$ cat config.mk
export PLATFORM = asap7
export DESIGN_NAME = fact_initiator
export DESIGN_NICKNAME = d
export VERILOG_FILES = /design/src/rtl/fact_pkg.sv /design/src/rtl/fact_init_timer.sv /design/src/rtl/fact_initiator.sv
export SDC_FILE = /design/constraint.sdc
export NUM_CORES = 1
export LEC_CHECK = 0
export ABC_AREA = 1
export BUFFER_PORTS_ARGS = -buffer_cell BUFx2_ASAP7_75t_R
export CAP_MARGIN = 10
export CORE_MARGIN = 1.5
export CORE_UTILIZATION = 50
export CORNER = WC
export DETAILED_ROUTE_END_ITERATION = 6
export GPL_TIMING_DRIVEN = 0
export PLACE_DENSITY = 0.87
export SYNTH_ARGS = -nofsm -noshare
export SYNTH_HDL_FRONTEND = slang
export SYNTH_SLANG_ARGS = --single-unit
$ cat constraint.sdc
# times in ps, capacitances in fF
create_clock -name Clk -period 790 [get_ports Clk]
set_input_delay 79 -clock Clk [delete_from_list [all_inputs] [get_ports Clk]]
set_output_delay 79 -clock Clk [all_outputs]
set_load 10 [all_outputs]
$ cat src/rtl/fact_pkg.sv
// Shared types and register map for the factorial accelerator initiator.
package fact_pkg;

  typedef enum logic [2:0] {
    IDLE,
    WR_N,
    WR_GO1,
    WR_GO0,
    HOLD,
    POLL,
    RD_RES,
    FIN
  } state_t;

  localparam logic [1:0] ADDR_N   = 2'd0;
  localparam logic [1:0] ADDR_GO  = 2'd1;
  localparam logic [1:0] ADDR_ST  = 2'd2;
  localparam logic [1:0] ADDR_RES = 2'd3;

  localparam int unsigned ST_DONE = 0;
  localparam int unsigned ST_ERR  = 1;

endpackage

$ cat src/rtl/fact_init_timer.sv
// Poll-cycle counter; flags expiry once TIMEOUT polls have been spent.
module fact_init_timer #(
  parameter int unsigned TIMEOUT = 1024
) (
  input  logic Clk,
  input  logic Rst,
  input  logic clr,
  input  logic en,
  output logic expired_c
);

  localparam int unsigned CW = (TIMEOUT > 1) ? $clog2(TIMEOUT) : 1;

  logic [CW-1:0] cnt_q;

  // Saturates at TIMEOUT-1 so a stalled FSM never wraps the count.
  always_ff @(posedge Clk or posedge Rst) begin
    if (Rst) begin
      cnt_q <= '0;
    end else if (clr) begin
      cnt_q <= '0;
    end else if (en && !expired_c) begin
      cnt_q <= cnt_q + CW'(1);
    end
  end

  assign expired_c = (cnt_q == CW'(TIMEOUT - 1));

endmodule

$ cat src/rtl/fact_initiator.sv
// Host-side initiator: writes N, pulses Go, polls status, returns the result.
// Optional poll timeout is compiled in with FACT_INIT_TIMEOUT_EN.
module fact_initiator
  import fact_pkg::*;
#(
  parameter int unsigned W  = 32,
  parameter int unsigned NW = 4
`ifdef FACT_INIT_TIMEOUT_EN
  ,
  parameter int unsigned TIMEOUT = 1024
`endif
) (
  input  logic          Clk,
  input  logic          Rst,
  input  logic          Req,
  input  logic [NW-1:0] N_In,
  output logic          Busy,
  output logic          Valid,
  output logic [W-1:0]  Result,
  output logic          Err_Out,
  output logic [1:0]    A,
  output logic          WE,
  output logic [W-1:0]  WD,
  input  logic [W-1:0]  RD
);

  state_t        state_q, state_d;
  logic [NW-1:0] n_q, n_d;
  logic [W-1:0]  result_d, wd_d;
  logic          err_d, valid_d, busy_d, we_d;
  logic [1:0]    a_d;
  logic          timeout_c;

`ifdef FACT_INIT_TIMEOUT_EN
  fact_init_timer #(
    .TIMEOUT (TIMEOUT)
  ) u_timer (
    .Clk       (Clk),
    .Rst       (Rst),
    .clr       (state_q != POLL),
    .en        (state_q == POLL),
    .expired_c (timeout_c)
  );
`else
  assign timeout_c = 1'b0;
`endif

  always_ff @(posedge Clk or posedge Rst) begin
    if (Rst) begin
      state_q <= IDLE;
    end else begin
      state_q <= state_d;
    end
  end

  // Next state, captured operand/result, and bus outputs decoded from the next state
  always_comb begin
    state_d  = state_q;
    n_d      = n_q;
    result_d = Result;
    err_d    = Err_Out;
    a_d      = A;
    we_d     = 1'b0;
    wd_d     = WD;

    case (state_q)
      IDLE: begin
        if (Req) begin
          n_d     = N_In;
          state_d = WR_N;
        end
      end
      WR_N:   state_d = WR_GO1;
      WR_GO1: state_d = WR_GO0;
      WR_GO0: state_d = HOLD;
      HOLD:   state_d = POLL;
      POLL: begin
        if (RD[ST_ERR]) begin
          err_d    = 1'b1;
          result_d = '0;
          state_d  = FIN;
        end else if (RD[ST_DONE]) begin
          state_d = RD_RES;
        end else if (timeout_c) begin
          err_d    = 1'b1;
          result_d = '1;
          state_d  = FIN;
        end
      end
      RD_RES: begin
        result_d = RD;
        err_d    = 1'b0;
        state_d  = FIN;
      end
      FIN:     state_d = IDLE;
      default: state_d = IDLE;
    endcase

    case (state_d)
      WR_N: begin
        a_d  = ADDR_N;
        we_d = 1'b1;
        wd_d = W'(n_d);
      end
      WR_GO1: begin
        a_d  = ADDR_GO;
        we_d = 1'b1;
        wd_d = W'(1);
      end
      WR_GO0: begin
        a_d  = ADDR_GO;
        we_d = 1'b1;
        wd_d = '0;
      end
      HOLD, POLL: a_d = ADDR_ST;
      RD_RES:     a_d = ADDR_RES;
      default:    a_d = A;
    endcase

    valid_d = (state_d == FIN);
    busy_d  = (state_d != IDLE);
  end

  always_ff @(posedge Clk or posedge Rst) begin
    if (Rst) begin
      n_q     <= '0;
      Busy    <= 1'b0;
      Valid   <= 1'b0;
      Result  <= '0;
      Err_Out <= 1'b0;
      A       <= '0;
      WE      <= 1'b0;
      WD      <= '0;
    end else begin
      n_q     <= n_d;
      Busy    <= busy_d;
      Valid   <= valid_d;
      Result  <= result_d;
      Err_Out <= err_d;
      A       <= a_d;
      WE      <= we_d;
      WD      <= wd_d;
    end
  end

endmodule

$ cat asap7_excerpts/config.mk
# Some lines of asap7/config.mk
# The design's config.mk overrides what is set with ?=.
export DONT_USE_CELLS          = *x1p*_ASAP7* *xp*_ASAP7*
export DONT_USE_CELLS          += SDF* ICG*
export MIN_ROUTING_LAYER       ?= M2
export MIN_CLK_ROUTING_LAYER   ?= M4
export MAX_ROUTING_LAYER       ?= M7
$ cat asap7_excerpts/tech.lef
# Some lines of asap7/lef/asap7_tech_1x_201209.lef
LAYER M1
  TYPE ROUTING ;
  DIRECTION VERTICAL ;
  PITCH 0.036 ;
  WIDTH 0.018 ;
END M1
LAYER M2
  TYPE ROUTING ;
  DIRECTION HORIZONTAL ;
  WIDTH 0.018 ;
  PITCH 0.045 0.036 ;
END M2
LAYER M3
  TYPE ROUTING ;
  DIRECTION VERTICAL ;
  PITCH 0.036 ;
  WIDTH 0.018 ;
END M3
LAYER M4
  TYPE ROUTING ;
  DIRECTION HORIZONTAL ;
  PITCH 0.048 ;
  WIDTH 0.024 ;
END M4
LAYER M5
  TYPE ROUTING ;
  DIRECTION VERTICAL ;
  PITCH 0.048 ;
  WIDTH 0.024 ;
END M5
LAYER M6
  TYPE ROUTING ;
  DIRECTION HORIZONTAL ;
  PITCH 0.064 ;
  WIDTH 0.032 ;
END M6
LAYER M7
  TYPE ROUTING ;
  DIRECTION VERTICAL ;
  PITCH 0.064 ;
  WIDTH 0.032 ;
  TYPE ROUTING ;
  DIRECTION VERTICAL ;
END M7
# Some lines of asap7/lef/asap7sc7p5t_28_R_1x_220121a.lef
SITE asap7sc7p5t
  CLASS CORE ;
  SIZE 0.054 BY 0.270 ;
END asap7sc7p5t
$ cat asap7_excerpts/setRC.tcl
# Some lines of asap7/setRC.tcl
# Resistance in kohm and capacitance in fF, per um of wire. Final timing uses extracted values instead.
set_layer_rc -layer M2 -resistance 4.62311E-02 -capacitance 1.84542E-01
set_layer_rc -layer M3 -resistance 3.63251E-02 -capacitance 1.53955E-01
set_layer_rc -layer M4 -resistance 2.03083E-02 -capacitance 1.89434E-01
set_layer_rc -layer M5 -resistance 1.93005E-02 -capacitance 1.71593E-01
set_layer_rc -layer M6 -resistance 1.18619E-02 -capacitance 1.76146E-01
set_layer_rc -layer M7 -resistance 1.25311E-02 -capacitance 1.47030E-01
set_wire_rc -signal -resistance 3.23151E-02 -capacitance 1.73323E-01
set_wire_rc -clock -resistance 5.13971E-02 -capacitance 1.44549E-01
$ cat asap7_excerpts/cells.lib
/* Parts of the Liberty data used for synthesis and timing (excerpt, values as in the source). It
   holds, for a selection of cell families, the type with the most instances after synthesis of run
   1. It also covers part of the worst setup path after layout of run 1. Some of that path's arcs
   have their delay table, with only the index points near the path's slews and loads. The other
   tables are samples, cut to their first index points. All files have the units and conditions of
   the first. Everything else is left out. */
/* asap7/lib/NLDM/asap7sc7p5t_INVBUF_RVT_SS_nldm_220122.lib.gz */
library (asap7sc7p5t_INVBUF_RVT_SS_nldm_211120) {
  delay_model : table_lookup;
  capacitive_load_unit (1,ff);
  leakage_power_unit : "1pW";
  time_unit : "1ps";
  voltage_unit : "1V";
  input_threshold_pct_fall : 50;
  input_threshold_pct_rise : 50;
  nom_temperature : 100;
  nom_voltage : 0.63;
  output_threshold_pct_fall : 50;
  output_threshold_pct_rise : 50;
  slew_lower_threshold_pct_fall : 10;
  slew_lower_threshold_pct_rise : 10;
  slew_upper_threshold_pct_fall : 90;
  slew_upper_threshold_pct_rise : 90;
  operating_conditions (PVT_0P63V_100C) {
    process : 1;
    temperature : 100;
    voltage : 0.63;
  }
  lu_table_template (delay_template_7x7_x1) {
    variable_1 : input_net_transition;
    variable_2 : total_output_net_capacitance;
  }
  cell (BUFx6f_ASAP7_75t_R) {
    area : 0.1458;
    pin (Y) {
      direction : output;
      function : "A";
      max_capacitance : 184.32;
      timing () {
        related_pin : "A";
        timing_sense : positive_unate;
        timing_type : combinational;
        cell_fall (delay_template_7x7_x1) {
          index_1 ("5, 10, 20, 40, 80, 160");
          index_2 ("5.76, 11.52, 23.04");
          values ( \
            "26.8166, 32.4494, 42.4492", \
            "28.6431, 34.2268, 44.2316", \
            "32.1925, 37.8381, 47.8333", \
            "39.0962, 44.7122, 54.6717", \
            "49.4843, 55.4354, 65.6246", \
            "63.2342, 69.599, 80.1976" \
          );
        }
      }
    }
    pin (A) {
      direction : input;
      capacitance : 1.11924;
    }
  }
  cell (INVx1_ASAP7_75t_R) {
    area : 0.04374;
    leakage_power () {
      value : 707.158;
    }
    pin (Y) {
      direction : output;
      function : "!A";
      max_capacitance : 46.08;
    }
    pin (A) {
      direction : input;
      capacitance : 0.578766;
    }
  }
}
/* asap7/lib/NLDM/asap7sc7p5t_OA_RVT_SS_nldm_211120.lib.gz */
library (asap7sc7p5t_OA_RVT_SS_nldm_211120) {
  lu_table_template (delay_template_7x7_x1) {
    variable_1 : input_net_transition;
    variable_2 : total_output_net_capacitance;
  }
  cell (OAI21x1_ASAP7_75t_R) {
    area : 0.11664;
    leakage_power () {
      value : 1909.21;
    }
    pin (Y) {
      direction : output;
      function : "(!A1 * !A2) + (!B)";
      max_capacitance : 46.08;
      timing () {
        related_pin : "A2";
        timing_sense : negative_unate;
        timing_type : combinational;
        cell_rise (delay_template_7x7_x1) {
          index_1 ("10, 20");
          index_2 ("0.72, 1.44");
          values ( \
            "16.3733, 20.9956", \
            "18.913, 23.5581" \
          );
        }
      }
    }
    pin (A1) {
      direction : input;
      capacitance : 1.02824;
    }
    pin (A2) {
      direction : input;
      capacitance : 0.874367;
    }
    pin (B) {
      direction : input;
      capacitance : 1.16756;
    }
  }
}
/* asap7/lib/NLDM/asap7sc7p5t_SEQ_RVT_SS_nldm_220123.lib */
library (asap7sc7p5t_SEQ_RVT_SS_nldm_220123) {
  lu_table_template (delay_template_7x7) {
    variable_1 : input_net_transition;
    variable_2 : total_output_net_capacitance;
  }
  power_lut_template (passive_power_template_7x1) {
    variable_1 : input_transition_time;
  }
  cell (DFFASRHQNx1_ASAP7_75t_R) {
    area : 0.37908;
    leakage_power () {
      value : 4004.39;
    }
    pin (QN) {
      direction : output;
      function : "IQN";
      max_capacitance : 46.08;
      timing () {
        related_pin : "CLK";
        timing_sense : non_unate;
        timing_type : rising_edge;
        cell_fall (delay_template_7x7) {
          index_1 ("40, 80, 160");
          index_2 ("0.72, 1.44, 2.88");
          values ( \
            "92.7843, 102.134, 116.347", \
            "103.8, 113.186, 127.4", \
            "119.48, 128.851, 143.06" \
          );
        }
      }
    }
    pin (CLK) {
      direction : input;
      capacitance : 0.433982;
      internal_power () {
        when : "(!D * !RESETN * !SETN * !QN)";
        rise_power (passive_power_template_7x1) {
          index_1 ("5, 10");
          values ( \
            "0.212268, 0.210696" \
          );
        }
      }
    }
    pin (D) {
      direction : input;
      capacitance : 0.527811;
    }
    pin (RESETN) {
      direction : input;
      capacitance : 0.704025;
    }
    pin (SETN) {
      direction : input;
      capacitance : 1.02641;
    }
    ff (IQN,IQNN) {
      clear : "!SETN";
      clocked_on : "CLK";
      next_state : "!D";
      preset : "!RESETN";
    }
  }
}
/* asap7/lib/NLDM/asap7sc7p5t_SIMPLE_RVT_SS_nldm_211120.lib.gz */
library (asap7sc7p5t_SIMPLE_RVT_SS_nldm_211120) {
  lu_table_template (delay_template_7x7_x1) {
    variable_1 : input_net_transition;
    variable_2 : total_output_net_capacitance;
  }
  cell (AND3x1_ASAP7_75t_R) {
    area : 0.08748;
    pin (Y) {
      direction : output;
      function : "(A * B * C)";
      max_capacitance : 46.08;
      timing () {
        related_pin : "A";
        timing_sense : positive_unate;
        timing_type : combinational;
        cell_fall (delay_template_7x7_x1) {
          index_1 ("10, 20, 40");
          index_2 ("0.72, 1.44, 2.88");
          values ( \
            "22.1466, 26.0418, 33.3103", \
            "25.5733, 29.5653, 36.8528", \
            "31.5268, 35.6471, 42.928" \
          );
        }
      }
    }
    pin (A) {
      direction : input;
      capacitance : 0.548668;
    }
    pin (B) {
      direction : input;
      capacitance : 0.511133;
    }
    pin (C) {
      direction : input;
      capacitance : 0.510343;
    }
  }
  cell (NAND2x1_ASAP7_75t_R) {
    area : 0.08748;
    leakage_power () {
      value : 1019.9;
    }
    pin (Y) {
      direction : output;
      function : "(!A) + (!B)";
      max_capacitance : 46.08;
    }
    pin (A) {
      direction : input;
      capacitance : 0.924899;
    }
    pin (B) {
      direction : input;
      capacitance : 0.924444;
    }
  }
  cell (OR2x2_ASAP7_75t_R) {
    area : 0.08748;
    pin (Y) {
      direction : output;
      function : "(A) + (B)";
      max_capacitance : 92.16;
      timing () {
        related_pin : "B";
        timing_sense : positive_unate;
        timing_type : combinational;
        cell_fall (delay_template_7x7_x1) {
          index_1 ("10, 20");
          index_2 ("1.44, 2.88");
          values ( \
            "35.9717, 41.1937", \
            "38.7949, 44.0292" \
          );
        }
      }
    }
    pin (A) {
      direction : input;
      capacitance : 0.473034;
    }
    pin (B) {
      direction : input;
      capacitance : 0.486821;
    }
  }
}
* The excerpt's cells in the synthesized netlist of run 1
** Instances and area
- INVx1 :: count 49, area 2.143 um2
- DFFASRHQNx1 :: count 46, area 17.438 um2
- OAI21x1 :: count 37, area 4.316 um2
- NAND2x1 :: count 36, area 3.149 um2
- BUFx6f :: count 2, area 0.292 um2
- AND3x1 :: count 1, area 0.087 um2
- OR2x2 :: count 1, area 0.087 um2
- other types (20) :: count 75, area 7.232 um2
- total :: count 247, area 34.744 um2

* Worst setup path after layout of run 1, arc by arc
Extracted parasitics: loads include the wires, and delays are computed at the effective capacitance, not at the whole load.
** Start of the path
- Path kind :: reg2reg
- Clock arrival at the launching flip-flop :: 80.0 ps
** Arc by arc
- DFFASRHQNx1 :: timing arc CLK -> QN, edges rise -> fall, wire delay to the input 0.0 ps, slew at the input 59.3 ps, fanout 1, load 1.42 fF, cell delay 107.1 ps, arrival at the output 187.1 ps
- BUFx6f :: timing arc A -> Y, edges fall -> fall, wire delay to the input 0.2 ps, slew at the input 44.2 ps, fanout 7, load 8.15 fF, cell delay 42.3 ps, arrival at the output 229.7 ps
- INVx4 :: timing arc A -> Y, edges fall -> rise, wire delay to the input 0.4 ps, slew at the input 22.2 ps, fanout 2, load 3.07 fF, cell delay 15.3 ps, arrival at the output 245.4 ps
- NOR2x1 :: timing arc B -> Y, edges rise -> fall, wire delay to the input 0.2 ps, slew at the input 17.3 ps, fanout 3, load 2.39 fF, cell delay 22.9 ps, arrival at the output 268.4 ps
- AND3x1 :: timing arc A -> Y, edges fall -> fall, wire delay to the input 0.2 ps, slew at the input 35.3 ps, fanout 2, load 1.07 fF, cell delay 32.1 ps, arrival at the output 300.7 ps
- OR2x2 :: timing arc B -> Y, edges fall -> fall, wire delay to the input 0.0 ps, slew at the input 16.4 ps, fanout 1, load 1.13 fF, cell delay 36.6 ps, arrival at the output 337.4 ps
- BUFx6f :: timing arc A -> Y, edges fall -> fall, wire delay to the input 0.0 ps, slew at the input 15.9 ps, fanout 6, load 10.07 fF, cell delay 34.3 ps, arrival at the output 371.7 ps
- BUFx12f :: timing arc A -> Y, edges fall -> fall, wire delay to the input 1.7 ps, slew at the input 26.4 ps, fanout 10, load 10.06 fF, cell delay 32.9 ps, arrival at the output 406.3 ps
- OAI21x1 :: timing arc A2 -> Y, edges fall -> rise, wire delay to the input 1.2 ps, slew at the input 19.0 ps, fanout 1, load 0.99 fF, cell delay 20.3 ps, arrival at the output 427.9 ps
** End of the path
- Arrival time :: 428.1 ps
- Data required time :: 839.3 ps
- Path slack :: 411.3 ps

==> metrics.yaml, run 1 <==
outcome:
  status: "complete, no violations"
die:
  start_util: 0.516
  fp.dieW_microns: 11.3
  io_pins: 109
  rows: 30
  core_area_sq_um: 67.4
  fp.dieH_microns: 11.3
  dieArea_sq_um: 128
logic_synthesis:
  syn_area_per_cell_sq_um: 0.141
  syn_area_sq_um: 34.7
  synth_seq_area_share: 0.502
  ys.warnings.count: 1
  synth-seq-cells: 46
  syn_inst: 247
  synth.distinct_cells: 27
critical_path:
  required_ps: 839
  path_max_fanout: 10
  worst-setup-path-type: "flop to flop"
  endpoint_kind: "flop"
  cp.arrival_ps: 428
  cp-start-kind: "flop"
clock_network:
  cts_setup_buffers: 0
  cts_buffers: 5
  clk_pin_slew_worst_paths_ps: 59
  cts_tree: "done"
  cts_sinks: 46
  htree_num_levels: 2
  ctsHoldBuffers: 0
  post_cts_resize_count: 0
  worst_skew_pair.late_latency_ps: 80
  clockBufferDepth: 2
  cts.root.buffer_cell: "BUFx2"
grt:
  grt_pass1_vias: 2292
  grtUsageTotal: 0.0662
  gr-total-overflow: 0
  grt_max_degree: 20
  grt_first_pass_wirelength_microns: 1070
routing:
  drt-vias-per-instance: 5.09
  wl_m4_microns: 73
  m3_length_microns: 326
  vias: 2387
  wirelength_microns: 682
  top_layer_used: "M5"
  first_iter_violations: 54
  ant_nets: 0
  post_drt_wl_per_cell_microns: 1.45
  first_pass_iters: 2
  m2Wirelength_microns: 235
  drc: 0
power:
  swShare: 0.533
  internal_power_mw: 0.164
  pwr_density_cell_nw_per_um2: 7540
  p_sw_mw: 0.188
  worst_ir_drop_vdd_mv: 1.73
  pwr-share-clk: 0.084
  power_leakage_nw: 495
  p_seq_frac: 0.280
  comb_power_share: 0.636
final_layout:
  fin_nets: 447
  fillers: 409
  drive_above_1_share: 0.359
  final-seq-area_sq_um: 17.4
  multi_input_area_sq_um: 11.3
  diodes: 0
  syn_to_final_growth_pct: 34.5
timing:
  slew_headroom: 0.698
  min_period_over_period: 0.479
  max_clock_freq_ghz: 2.64
  worstMarginPinSlew_ps: 96.5
  timing.setup.tns_ps: 0
  fin_hold_ws_ps: 7.54
  finalHoldViolCount: 0
  fin_skew_ps: 8.14
  min_period_ps: 379
  slew_viol_final: 0
  setup_viol_count_final: 0
  rsz0062_at_grt: "no"
place:
  dpl.hpwl_microns: 596
  io_buffer_count: 80
  gp_congestion: 0.514
run:
  maxCapViolCount: 0
worst_hold_path:
  hold_class: "primary input to async pin"
-- final cells by class --
type                            count  area share
Buffer                             38      0.0758
Clock buffer                        8      0.0175
Inverter                           52      0.0505
Multi-Input combinational cell    109       0.242
Sequential cell                    46       0.373
Tap cell                           60      0.0374
Tie cell                           74      0.0692
Timing Repair Buffer               82       0.134
-- cells in the mapped netlist (all sizes together) --
master | instances | area [sq um]
XOR2 | 1 | 0.160
NAND2 | 39 | 3.59
OA21 | 2 | 0.204
INV | 52 | 2.35
NOR2 | 9 | 0.904
DFFASRHQN | 46 | 17.4
OAI21 | 37 | 4.32
OR3 | 2 | 0.175
AND3 | 1 | 0.0875
OA211 | 1 | 0.117
TIELO | 1 | 0.0437
AOI21 | 5 | 0.583
BUF | 38 | 3.54
TIEHI | 1 | 0.0437
AO21 | 4 | 0.350
AND2 | 5 | 0.437
NAND3 | 1 | 0.160
NOR3 | 1 | 0.160
OR2 | 1 | 0.0875
-- per-layer routing --
layer  vias up  global-route usage
M7           -                   0
M6           0                   0
M5           0              0.0244
M4          62              0.0310
M3         152               0.138
M2        1222               0.130
M1         951                   -
-- sequential cells by signal (all words and copies together) (netlist names) --
| register | cells |
|---|---|
| A | 2 |
| Busy | 1 |
| Err_Out | 1 |
| Result | 32 |
| Valid | 1 |
| WD | 4 |
| WE | 1 |
| n_q | 1 |
| state_q | 3 |
-- metrics by stage --
stage / std cells / utilization / total power, mW / worst slack [ps] / cell area [sq um]
final: 469 / 0.694 / 0.352 / 411 / 46.7
after global placement: 459 / 0.675 / 0.323 / 428 / 45.5
after global routing: 469 / 0.694 / 0.365 / 399 / 46.7
after CTS: 469 / 0.694 / 0.355 / 412 / 46.7
after floorplan: 319 / - / 0.287 / 441 / 37.9
after detailed placement: 461 / 0.682 / 0.326 / 422 / 45.9
-- cell families (layout without fill, tap and decap cells) --
logic type      Yosys count  after routing  share of synthesized area
other cells               2             74                    0.00252
buf+inv                  90            180                      0.170
compound gates           49             49                      0.160
xor+xnor                  1              1                    0.00462
flops                    46             46                      0.502
simple gates             59             59                      0.161
-- worst paths after layout --
check | depth (start not counted) | to | slack, ps | from
setup / recovery | 8 | Result[7]$_DFFE_PP0P_ | 411 | state_q[1]$_DFF_PP0_
hold / removal | 2 | Result[8]$_DFFE_PP0P_ | 8 | Rst
setup reg to reg | 8 | Result[7]$_DFFE_PP0P_ | 411 | state_q[1]$_DFF_PP0_
hold reg to reg | 1 | Result[17]$_DFFE_PP0P_ | 79 | Result[17]$_DFFE_PP0P_
max in group asynchronous | 4 | Result[28]$_DFFE_PP0P_ | 635 | Rst
min in group Clk | 3 | Result[13]$_DFFE_PP0P_ | 17 | RD[13]
-- power groups by stage --
| stage | clock network [mW] | logic, mW | registers, mW |
|---|---|---|---|
| 2_1_floorplan | 0 | 0.188 | 0.0988 |
| 3_3_place_gp | 0 | 0.223 | 0.0999 |
| 5_1_grt | 0.0316 | 0.233 | 0.100 |
| 3_5_place_dp | 0 | 0.226 | 0.101 |
| 6_report | 0.0296 | 0.224 | 0.0986 |
| 4_1_cts | 0.0303 | 0.226 | 0.0988 |
-- critical path: stages, from the launching register on --
cell and delay [ps]:
DFFASRHQNx1 107, BUFx6f 42, INVx4 15, NOR2x1 23, AND3x1 32, OR2x2 37, BUFx6f 34, BUFx12f 33
OAI21x1 20
-- placed cells by master, fill, tap and decap left out, types with 4 or more instances in the layout --
cell         count
BUFx2          117
INVx1           48
DFFASRHQNx1     46
TIEHIx1         46
OAI21x1         37
NAND2x1         36
TIELOx1         28
NOR2x1           7
AND2x2           5
AOI21x1          5
AO21x1           4
Note: power is estimated with default switching activity, not from simulation.
==> inputs of run 2 (changes only) <==
--- a/config.mk
+++ b/config.mk
@@ -5,15 +5,15 @@
 export SDC_FILE = /design/constraint.sdc
 export NUM_CORES = 1
 export LEC_CHECK = 0
-export ABC_AREA = 1
+export ABC_AREA = 0
 export BUFFER_PORTS_ARGS = -buffer_cell BUFx2_ASAP7_75t_R
 export CAP_MARGIN = 10
 export CORE_MARGIN = 1.5
-export CORE_UTILIZATION = 50
+export CORE_UTILIZATION = 45
 export CORNER = WC
 export DETAILED_ROUTE_END_ITERATION = 6
 export GPL_TIMING_DRIVEN = 0
-export PLACE_DENSITY = 0.87
+export PLACE_DENSITY = 0.83
 export SYNTH_ARGS = -nofsm -noshare
 export SYNTH_HDL_FRONTEND = slang
 export SYNTH_SLANG_ARGS = --single-unit
==> constraint.sdc (replaced) <==
# times in ps, capacitances in fF
create_clock -name Clk -period 310 [get_ports Clk]
set_input_delay 31 -clock Clk [delete_from_list [all_inputs] [get_ports Clk]]
set_output_delay 31 -clock Clk [all_outputs]
set_load 10 [all_outputs]
==> run 2 against run 1 <==
  * The run now ends with setup timing unresolved
  * Non-clock buffer count increased by 95
  * Cell area increased by 11%
  * Hold slack improved by 1.3 ps
  * Wire length increased by 26%
  * Synthesized area decreased by 2.0%
  * Clock skew increased by 0.64 ps
  * Worst setup slack got worse by 470 ps
  * Clock power increased to 2.8 times the previous value
  * Highest routed layer unchanged
==> metrics.yaml, run 2 <==
die:
  rows: 31
  fp.dieH_microns: 11.7
  start_util: 0.471
  fp.dieW_microns: 11.7
  dieArea_sq_um: 137
  io_pins: 109
  core_area_sq_um: 72.3
logic_synthesis:
  ys.warnings.count: 1
  synth_seq_area_share: 0.501
  syn_area_sq_um: 34.0
  syn_area_per_cell_sq_um: 0.137
  synthAdderAreaFrac: 0
  ys_top_cells_by_count: "50 x INVx1, 45 x DFFASRHQNx1, 36 x BUFx2, 33 x AO32x1, 30 x BUFx3"
  synthSimpleGateAreaFrac: 0.0587
  synth_top_area_share: 0.501
  synth_compound_area_frac: 0.181
  synth.distinct_cells: 27
  synth_top_cell_by_area: "DFFASRHQNx1"
  synth-seq-cells: 45
  synth_flop_cell: "DFFASRHQNx1"
  async_reset_ff_frac: 1.00
  synth_comb_area_leader: "buffers and inverters"
  syn_inst: 248
  synth_xor_xnor_area_share: 0.00471
  yosys-top-cells-area: "DFFASRHQNx1 50%, AO32x1 11%, BUFx2 7.7%, BUFx3 7.7%, INVx1 6.4%"
  yosysMostFrequentCell: "INVx1"
critical_path:
  cp.arrival_ps: 427
  path_max_fanout: 10
  cp-start-kind: "flop"
  required_ps: 365
  worst-setup-path-type: "flop to flop"
  worst-r2r-cell-count: 6
  rr_endpoint: "Result[19]$_DFFE_PP0P_"
  r2r_start: "state_q[1]$_DFF_PP0_"
  endpoint_kind: "flop"
  r2r_slack_ps: -62
timing:
  slew_viol_final: 0
  worstMarginPinSlew_ps: 92.3
  min_period_ps: 372
  finalHoldViolCount: 0
  max_clock_freq_ghz: 2.69
  slew_headroom: 0.712
  rsz0062_at_grt: "yes"
  setup_viol_count_final: 43
  min_period_over_period: 1.20
  postLayoutSetupSlackWorst_ps: -61.7
  timing.setup.tns_ps: -2007
  fin_skew_ps: 8.78
place:
  gp_congestion: 0.528
  dpl.hpwl_microns: 607
  io_buffer_count: 80
routing:
  vias: 2835
  drc: 0
  ant_nets: 0
  m2Wirelength_microns: 287
  wl_m4_microns: 86
  wirelength_microns: 860
  drt-vias-per-instance: 5.35
  m3_length_microns: 439
  first_iter_violations: 64
  first_pass_iters: 4
  post_drt_wl_per_cell_microns: 1.62
final_layout:
  diodes: 0
  regMostFlops: "Result"
  syn_to_final_growth_pct: 52.0
  biggestRegsByFlops: "Result: 32 flops, WD: 4 flops, state_q: 3 flops"
  drive_above_1_share: 0.528
  fillers: 382
  mostFrequentLayoutCell: "BUFx2"
  mostFrequentLayoutCells: "152 x BUFx2, 50 x BUFx3, 47 x INVx1, 45 x DFFASRHQNx1, 45 x TIEHIx1"
  fin_nets: 506
  largest_reg_flops: 32
clock_network:
  cts_tree: "done"
  cts.root.buffer_cell: "BUFx2"
  worst_skew_pair.late_latency_ps: 82
  clk_pin_slew_worst_paths_ps: 61
  cts_sinks: 45
  cts_buffers: 5
  htree_num_levels: 2
  clockBufferDepth: 2
power:
  power_leakage_nw: 586
  worst_ir_drop_vdd_mv: 5.09
  pwr_density_cell_nw_per_um2: 19100
  total_power_mw: 0.988
outcome:
  status: "finished with violations"
  violations: "setup timing"
grt:
  gr-total-overflow: 0
  grt_pass1_vias: 2754
  grt_max_degree: 19
  grt_first_pass_wirelength_microns: 1320
  grtUsageTotal: 0.0741
worst_hold_path:
  hold_class: "primary input to async pin"
run:
  maxCapViolCount: 0
## run 2: cell count changes after synthesis, sizes merged, moves of 5 or more
cell   delta
BUF      +36
AO21      +5
AO32     +33
NAND2    -33
OAI21    -36
## run 2: stage by stage
stage / hold WS (ps) / cell area, sq um / cells / util / setup WS [ps]
3_5_place_dp: 60.1 / 45.2 / 463 / 0.626 / -52.2
2_1_floorplan: 49.2 / 37.1 / 319 / - / -28.3
3_3_place_gp: 86.0 / 44.8 / 461 / 0.619 / -46.5
6_report: 8.83 / 51.7 / 530 / 0.716 / -61.7
5_1_grt: 4.86 / 51.7 / 530 / 0.716 / -69.6
4_1_cts: 1.01 / 50.5 / 519 / 0.698 / -57.1
## run 2: routing by layer
layer / track usage / vias up / share of wire
M7: 0 / - / 0
M6: 0 / 0 / 0
M5: 0.0250 / 0 / 0.053
M4: 0.0254 / 67 / 0.10
M3: 0.161 / 222 / 0.51
M2: 0.148 / 1432 / 0.33
M1: - / 1114 / -
## run 2: cell type report
| cell class | count | area [sq um] | share of cell area |
|---|---|---|---|
| clock buffer | 8 | 0.919 | 0.0178 |
| sequential | 45 | 17.1 | 0.330 |
| timing repair buffer | 144 | 11.6 | 0.225 |
| multi-input combinational | 77 | 8.56 | 0.165 |
| tie | 73 | 3.19 | 0.0617 |
| inverter | 50 | 2.23 | 0.0431 |
| tap | 62 | 1.81 | 0.0349 |
| buffer | 71 | 6.36 | 0.123 |
## run 2: worst max path at each step
stage	start	to	slack [ps]	cells past startpoint
5_1_grt	state_q[1]$_DFF_PP0_	Result[5]$_DFFE_PP0P_	-70	6
3_3_place_gp	state_q[1]$_DFF_PP0_	Result[6]$_DFFE_PP0P_	-47	6
6_report	state_q[1]$_DFF_PP0_	Result[19]$_DFFE_PP0P_	-62	6
4_1_cts	state_q[1]$_DFF_PP0_	Result[19]$_DFFE_PP0P_	-57	6
3_5_place_dp	state_q[1]$_DFF_PP0_	Result[0]$_DFFE_PP0P_	-52	6
2_1_floorplan	state_q[1]$_DFF_PP0_	Result[0]$_DFFE_PP0P_	-28	6
## run 2: power breakdown
| part | switching (mW) | leakage (nW) | internal, mW |
|---|---|---|---|
| Clock | 0.0408 | 15.6 | 0.0405 |
| Combinational | 0.397 | 471 | 0.286 |
| Sequential | 0.0207 | 99.3 | 0.202 |
| Total | 0.459 | 586 | 0.529 |
## run 2: repair_timing
item                       in CTS  in global routing
hold buffers                   39                  1
hold endpoints to repair       48                  1
setup buffers                  12                 11
resized for setup              19                 27
pin swaps                       4                  6
setup endpoints to repair      41                 57
cloned                          0                  0
## run 2: cell families after synthesis
| group | after synthesis |
|---|---|
| other | 2 |
| AO/OA/AOI/OAI | 54 |
| buffers and inverters | 124 |
| XOR/XNOR | 1 |
| flip-flops | 45 |
| AND/OR/NAND/NOR | 22 |
## run 2: worst max-delay path, stage by stage, from the launching register on
cell	delay [ps]
DFFASRHQNx1	125
NAND2x1	33
OR2x2	34
AO21x2	46
BUFx6f	37
AO32x1	41
BUFx3	27
==> inputs of run 3 (changes only) <==
--- a/config.mk
+++ b/config.mk
@@ -9,11 +9,13 @@
 export BUFFER_PORTS_ARGS = -buffer_cell BUFx2_ASAP7_75t_R
 export CAP_MARGIN = 10
 export CORE_MARGIN = 1.5
-export CORE_UTILIZATION = 45
+export CORE_UTILIZATION = 50
 export CORNER = WC
 export DETAILED_ROUTE_END_ITERATION = 6
 export GPL_TIMING_DRIVEN = 0
-export PLACE_DENSITY = 0.83
+export PLACE_DENSITY = 0.87
 export SYNTH_ARGS = -nofsm -noshare
 export SYNTH_HDL_FRONTEND = slang
+export SYNTH_HIERARCHICAL = 1
+export SYNTH_MINIMUM_KEEP_SIZE = 0
 export SYNTH_SLANG_ARGS = --single-unit
==> constraint.sdc (replaced) <==
# times in ps, capacitances in fF
create_clock -name Clk -period 380 [get_ports Clk]
set_input_delay 38 -clock Clk [delete_from_list [all_inputs] [get_ports Clk]]
set_output_delay 38 -clock Clk [all_outputs]
set_load 10 [all_outputs]
==> run 3 against run 2 <==
  * The flow now finishes without violations
  * First-iteration DRC count shrank 33%
  * Critical path depth unchanged
  * Die area shrank 7.5%
  * Synthesized cell count unchanged
  * Clock skew down 0.82 ps
  * Total power decreased by 26%
  * Combinational power fell by 28%
==> metrics.yaml, run 3 <==
routing:
  vias: 2611
  ant_nets: 0
  first_iter_violations: 43
  drt-vias-per-instance: 5.42
  post_drt_wl_per_cell_microns: 1.55
  first_pass_iters: 4
  drc: 0
  wirelength_microns: 749
critical_path:
  required_ps: 434
  path_delay_family: "flip-flops"
  crit_path_cell_trace: "NAND2x1 > OR2x2 > AO21x2 > BUFx6f > AO32x1 > BUFx3"
  critPathSlowestCell: "DFFASRHQNx1"
  endpoint_kind: "flop"
  cp-start-kind: "flop"
  crit_buf_inv: 2
  slowest_delay_ps: 125
  worst-setup-path-type: "flop to flop"
  cp.arrival_ps: 423
  path_max_fanout: 10
run:
  maxCapViolCount: 0
grt:
  grt_max_degree: 21
  grtUsageTotal: 0.0720
  grt_first_pass_wirelength_microns: 1160
  gr-total-overflow: 0
  grt_pass1_vias: 2515
die:
  start_util: 0.512
  core_area_sq_um: 66.5
  rows: 30
  io_pins: 109
  fp.dieW_microns: 11.3
  dieArea_sq_um: 127
  fp.dieH_microns: 11.3
worst_hold_path:
  hold_class: "primary input to flop"
final_layout:
  final-seq-area_sq_um: 17.1
  regMostFlops: "Result"
  mostFrequentLayoutCell: "BUFx2"
  fillers: 369
  multi_input_area_sq_um: 8.33
  biggestRegsByFlops: "Result: 32 flops, WD: 4 flops, state_q: 3 flops"
  fin_nets: 462
  mostFrequentLayoutCells: "134 x BUFx2, 48 x INVx1, 45 x DFFASRHQNx1, 45 x TIEHIx1, 33 x AO32x1"
  largest_reg_flops: 32
  drive_above_1_share: 0.464
  diodes: 0
  syn_to_final_growth_pct: 37.6
logic_synthesis:
  ys.warnings.count: 32
  yosys-top-cells-area: "DFFASRHQNx1 50%, AO32x1 11%, BUFx2 7.7%, BUFx3 7.7%, INVx1 6.4%"
  ys_top_cells_by_count: "50 x INVx1, 45 x DFFASRHQNx1, 36 x BUFx2, 33 x AO32x1, 30 x BUFx3"
  synth-seq-cells: 45
  async_reset_ff_frac: 1.00
  synth_top_area_share: 0.501
  syn_area_sq_um: 34.0
  synth_flop_cell: "DFFASRHQNx1"
  synth_seq_area_share: 0.501
  synth_top_cell_by_area: "DFFASRHQNx1"
  syn_inst: 248
  yosysMostFrequentCell: "INVx1"
  synth.distinct_cells: 27
  syn_area_per_cell_sq_um: 0.137
timing:
  max_clock_freq_ghz: 2.71
  finalHoldViolCount: 0
  fin_skew_ps: 7.96
  slew_viol_final: 0
  worstMarginPinSlew_ps: 97.9
  slew_headroom: 0.694
  rsz0062_at_grt: "yes"
  min_period_ps: 369
  setup_viol_count_final: 0
  timing.setup.tns_ps: 0
  min_period_over_period: 0.971
place:
  gp_congestion: 0.527
  io_buffer_count: 80
  dpl.hpwl_microns: 605
power:
  total_power_mw: 0.729
  power_leakage_nw: 499
  worst_ir_drop_vdd_mv: 4.00
  pwr_density_cell_nw_per_um2: 15600
clock_network:
  cts.root.buffer_cell: "BUFx2"
  worst_skew_pair.late_latency_ps: 80
  clockBufferDepth: 2
  htree_num_levels: 2
  cts_buffers: 5
  cts_sinks: 45
  cts_tree: "done"
  clk_pin_slew_worst_paths_ps: 58
outcome:
  status: "complete, no violations"
-- run 3: cell type report --
cell class / count / area share
sequential: 45 / 0.364
inverter: 50 / 0.0473
clock buffer: 6 / 0.0121
tie: 73 / 0.0682
tap: 60 / 0.0374
buffer: 74 / 0.137
multi-input combinational: 77 / 0.178
timing repair buffer: 97 / 0.156
-- run 3: worst min-delay path: stages --
cell and delay, ps:
BUFx2 23, AO32x1 34, BUFx3 25
-- run 3: logic make-up after synthesis --
| kind of cell | after synthesis | synth area share |
|---|---|---|
| buffers and inverters | 124 | 0.252 |
| AOI/OAI and AO/OA | 54 | 0.181 |
| DFF | 45 | 0.501 |
| and+or+nand+nor | 22 | 0.0587 |
| other | 2 | 0.00257 |
| xor gates and xnor gates | 1 | 0.00471 |
-- run 3: where the power goes --
part	total [mW]	internal, mW	switching [mW]
clock network	0.0508	0.0192	0.0316
logic	0.495	0.190	0.305
registers	0.183	0.164	0.0183
-- run 3: through the flow --
stage	setup slack (ps)	instances	hold slack, ps	area [sq um]	util
after floorplan	41.7	319	56.2	37.1	-
final	11.0	482	4.87	46.8	0.704
after global routing	0.337	482	0.0291	46.8	0.704
after detailed placement	13.9	461	68.2	45.1	0.679
after global placement	22.7	459	89.2	44.7	0.673
after CTS	4.24	470	3.08	45.9	0.691
-- run 3: layer usage --
metal	global-route usage	routed length, microns
M7	0	0
M6	0	0
M3	0.148	367
M2	0.138	247
M5	0.0325	56
M4	0.0337	78
-- run 3: final timing paths --
path | startpoint | slack (ps) | endpoint | cells after the start
worst max-delay path | state_q[1]$_DFF_PP0_ | 11 | Result[1]$_DFFE_PP0P_ | 6
worst min-delay path | RD[9] | 5 | Result[9]$_DFFE_PP0P_ | 3
min in group asynchronous | Rst | 20 | Result[5]$_DFFE_PP0P_ | 4
worst max register to register | state_q[1]$_DFF_PP0_ | 11 | Result[1]$_DFFE_PP0P_ | 6
max in group asynchronous | Rst | 251 | Result[21]$_DFFE_PP0P_ | 5
worst min register to register | Err_Out$_DFFE_PP0P_ | 92 | Err_Out$_DFFE_PP0P_ | 1
-- run 3: timing repair --
action / 4_1_cts / 5_1_grt
endpoints found under the hold margin: 15 / 11
setup buffers: 0 / 1
endpoints found under the setup margin: 0 / 22
hold buffers: 3 / 11
resized for setup: 0 / 3
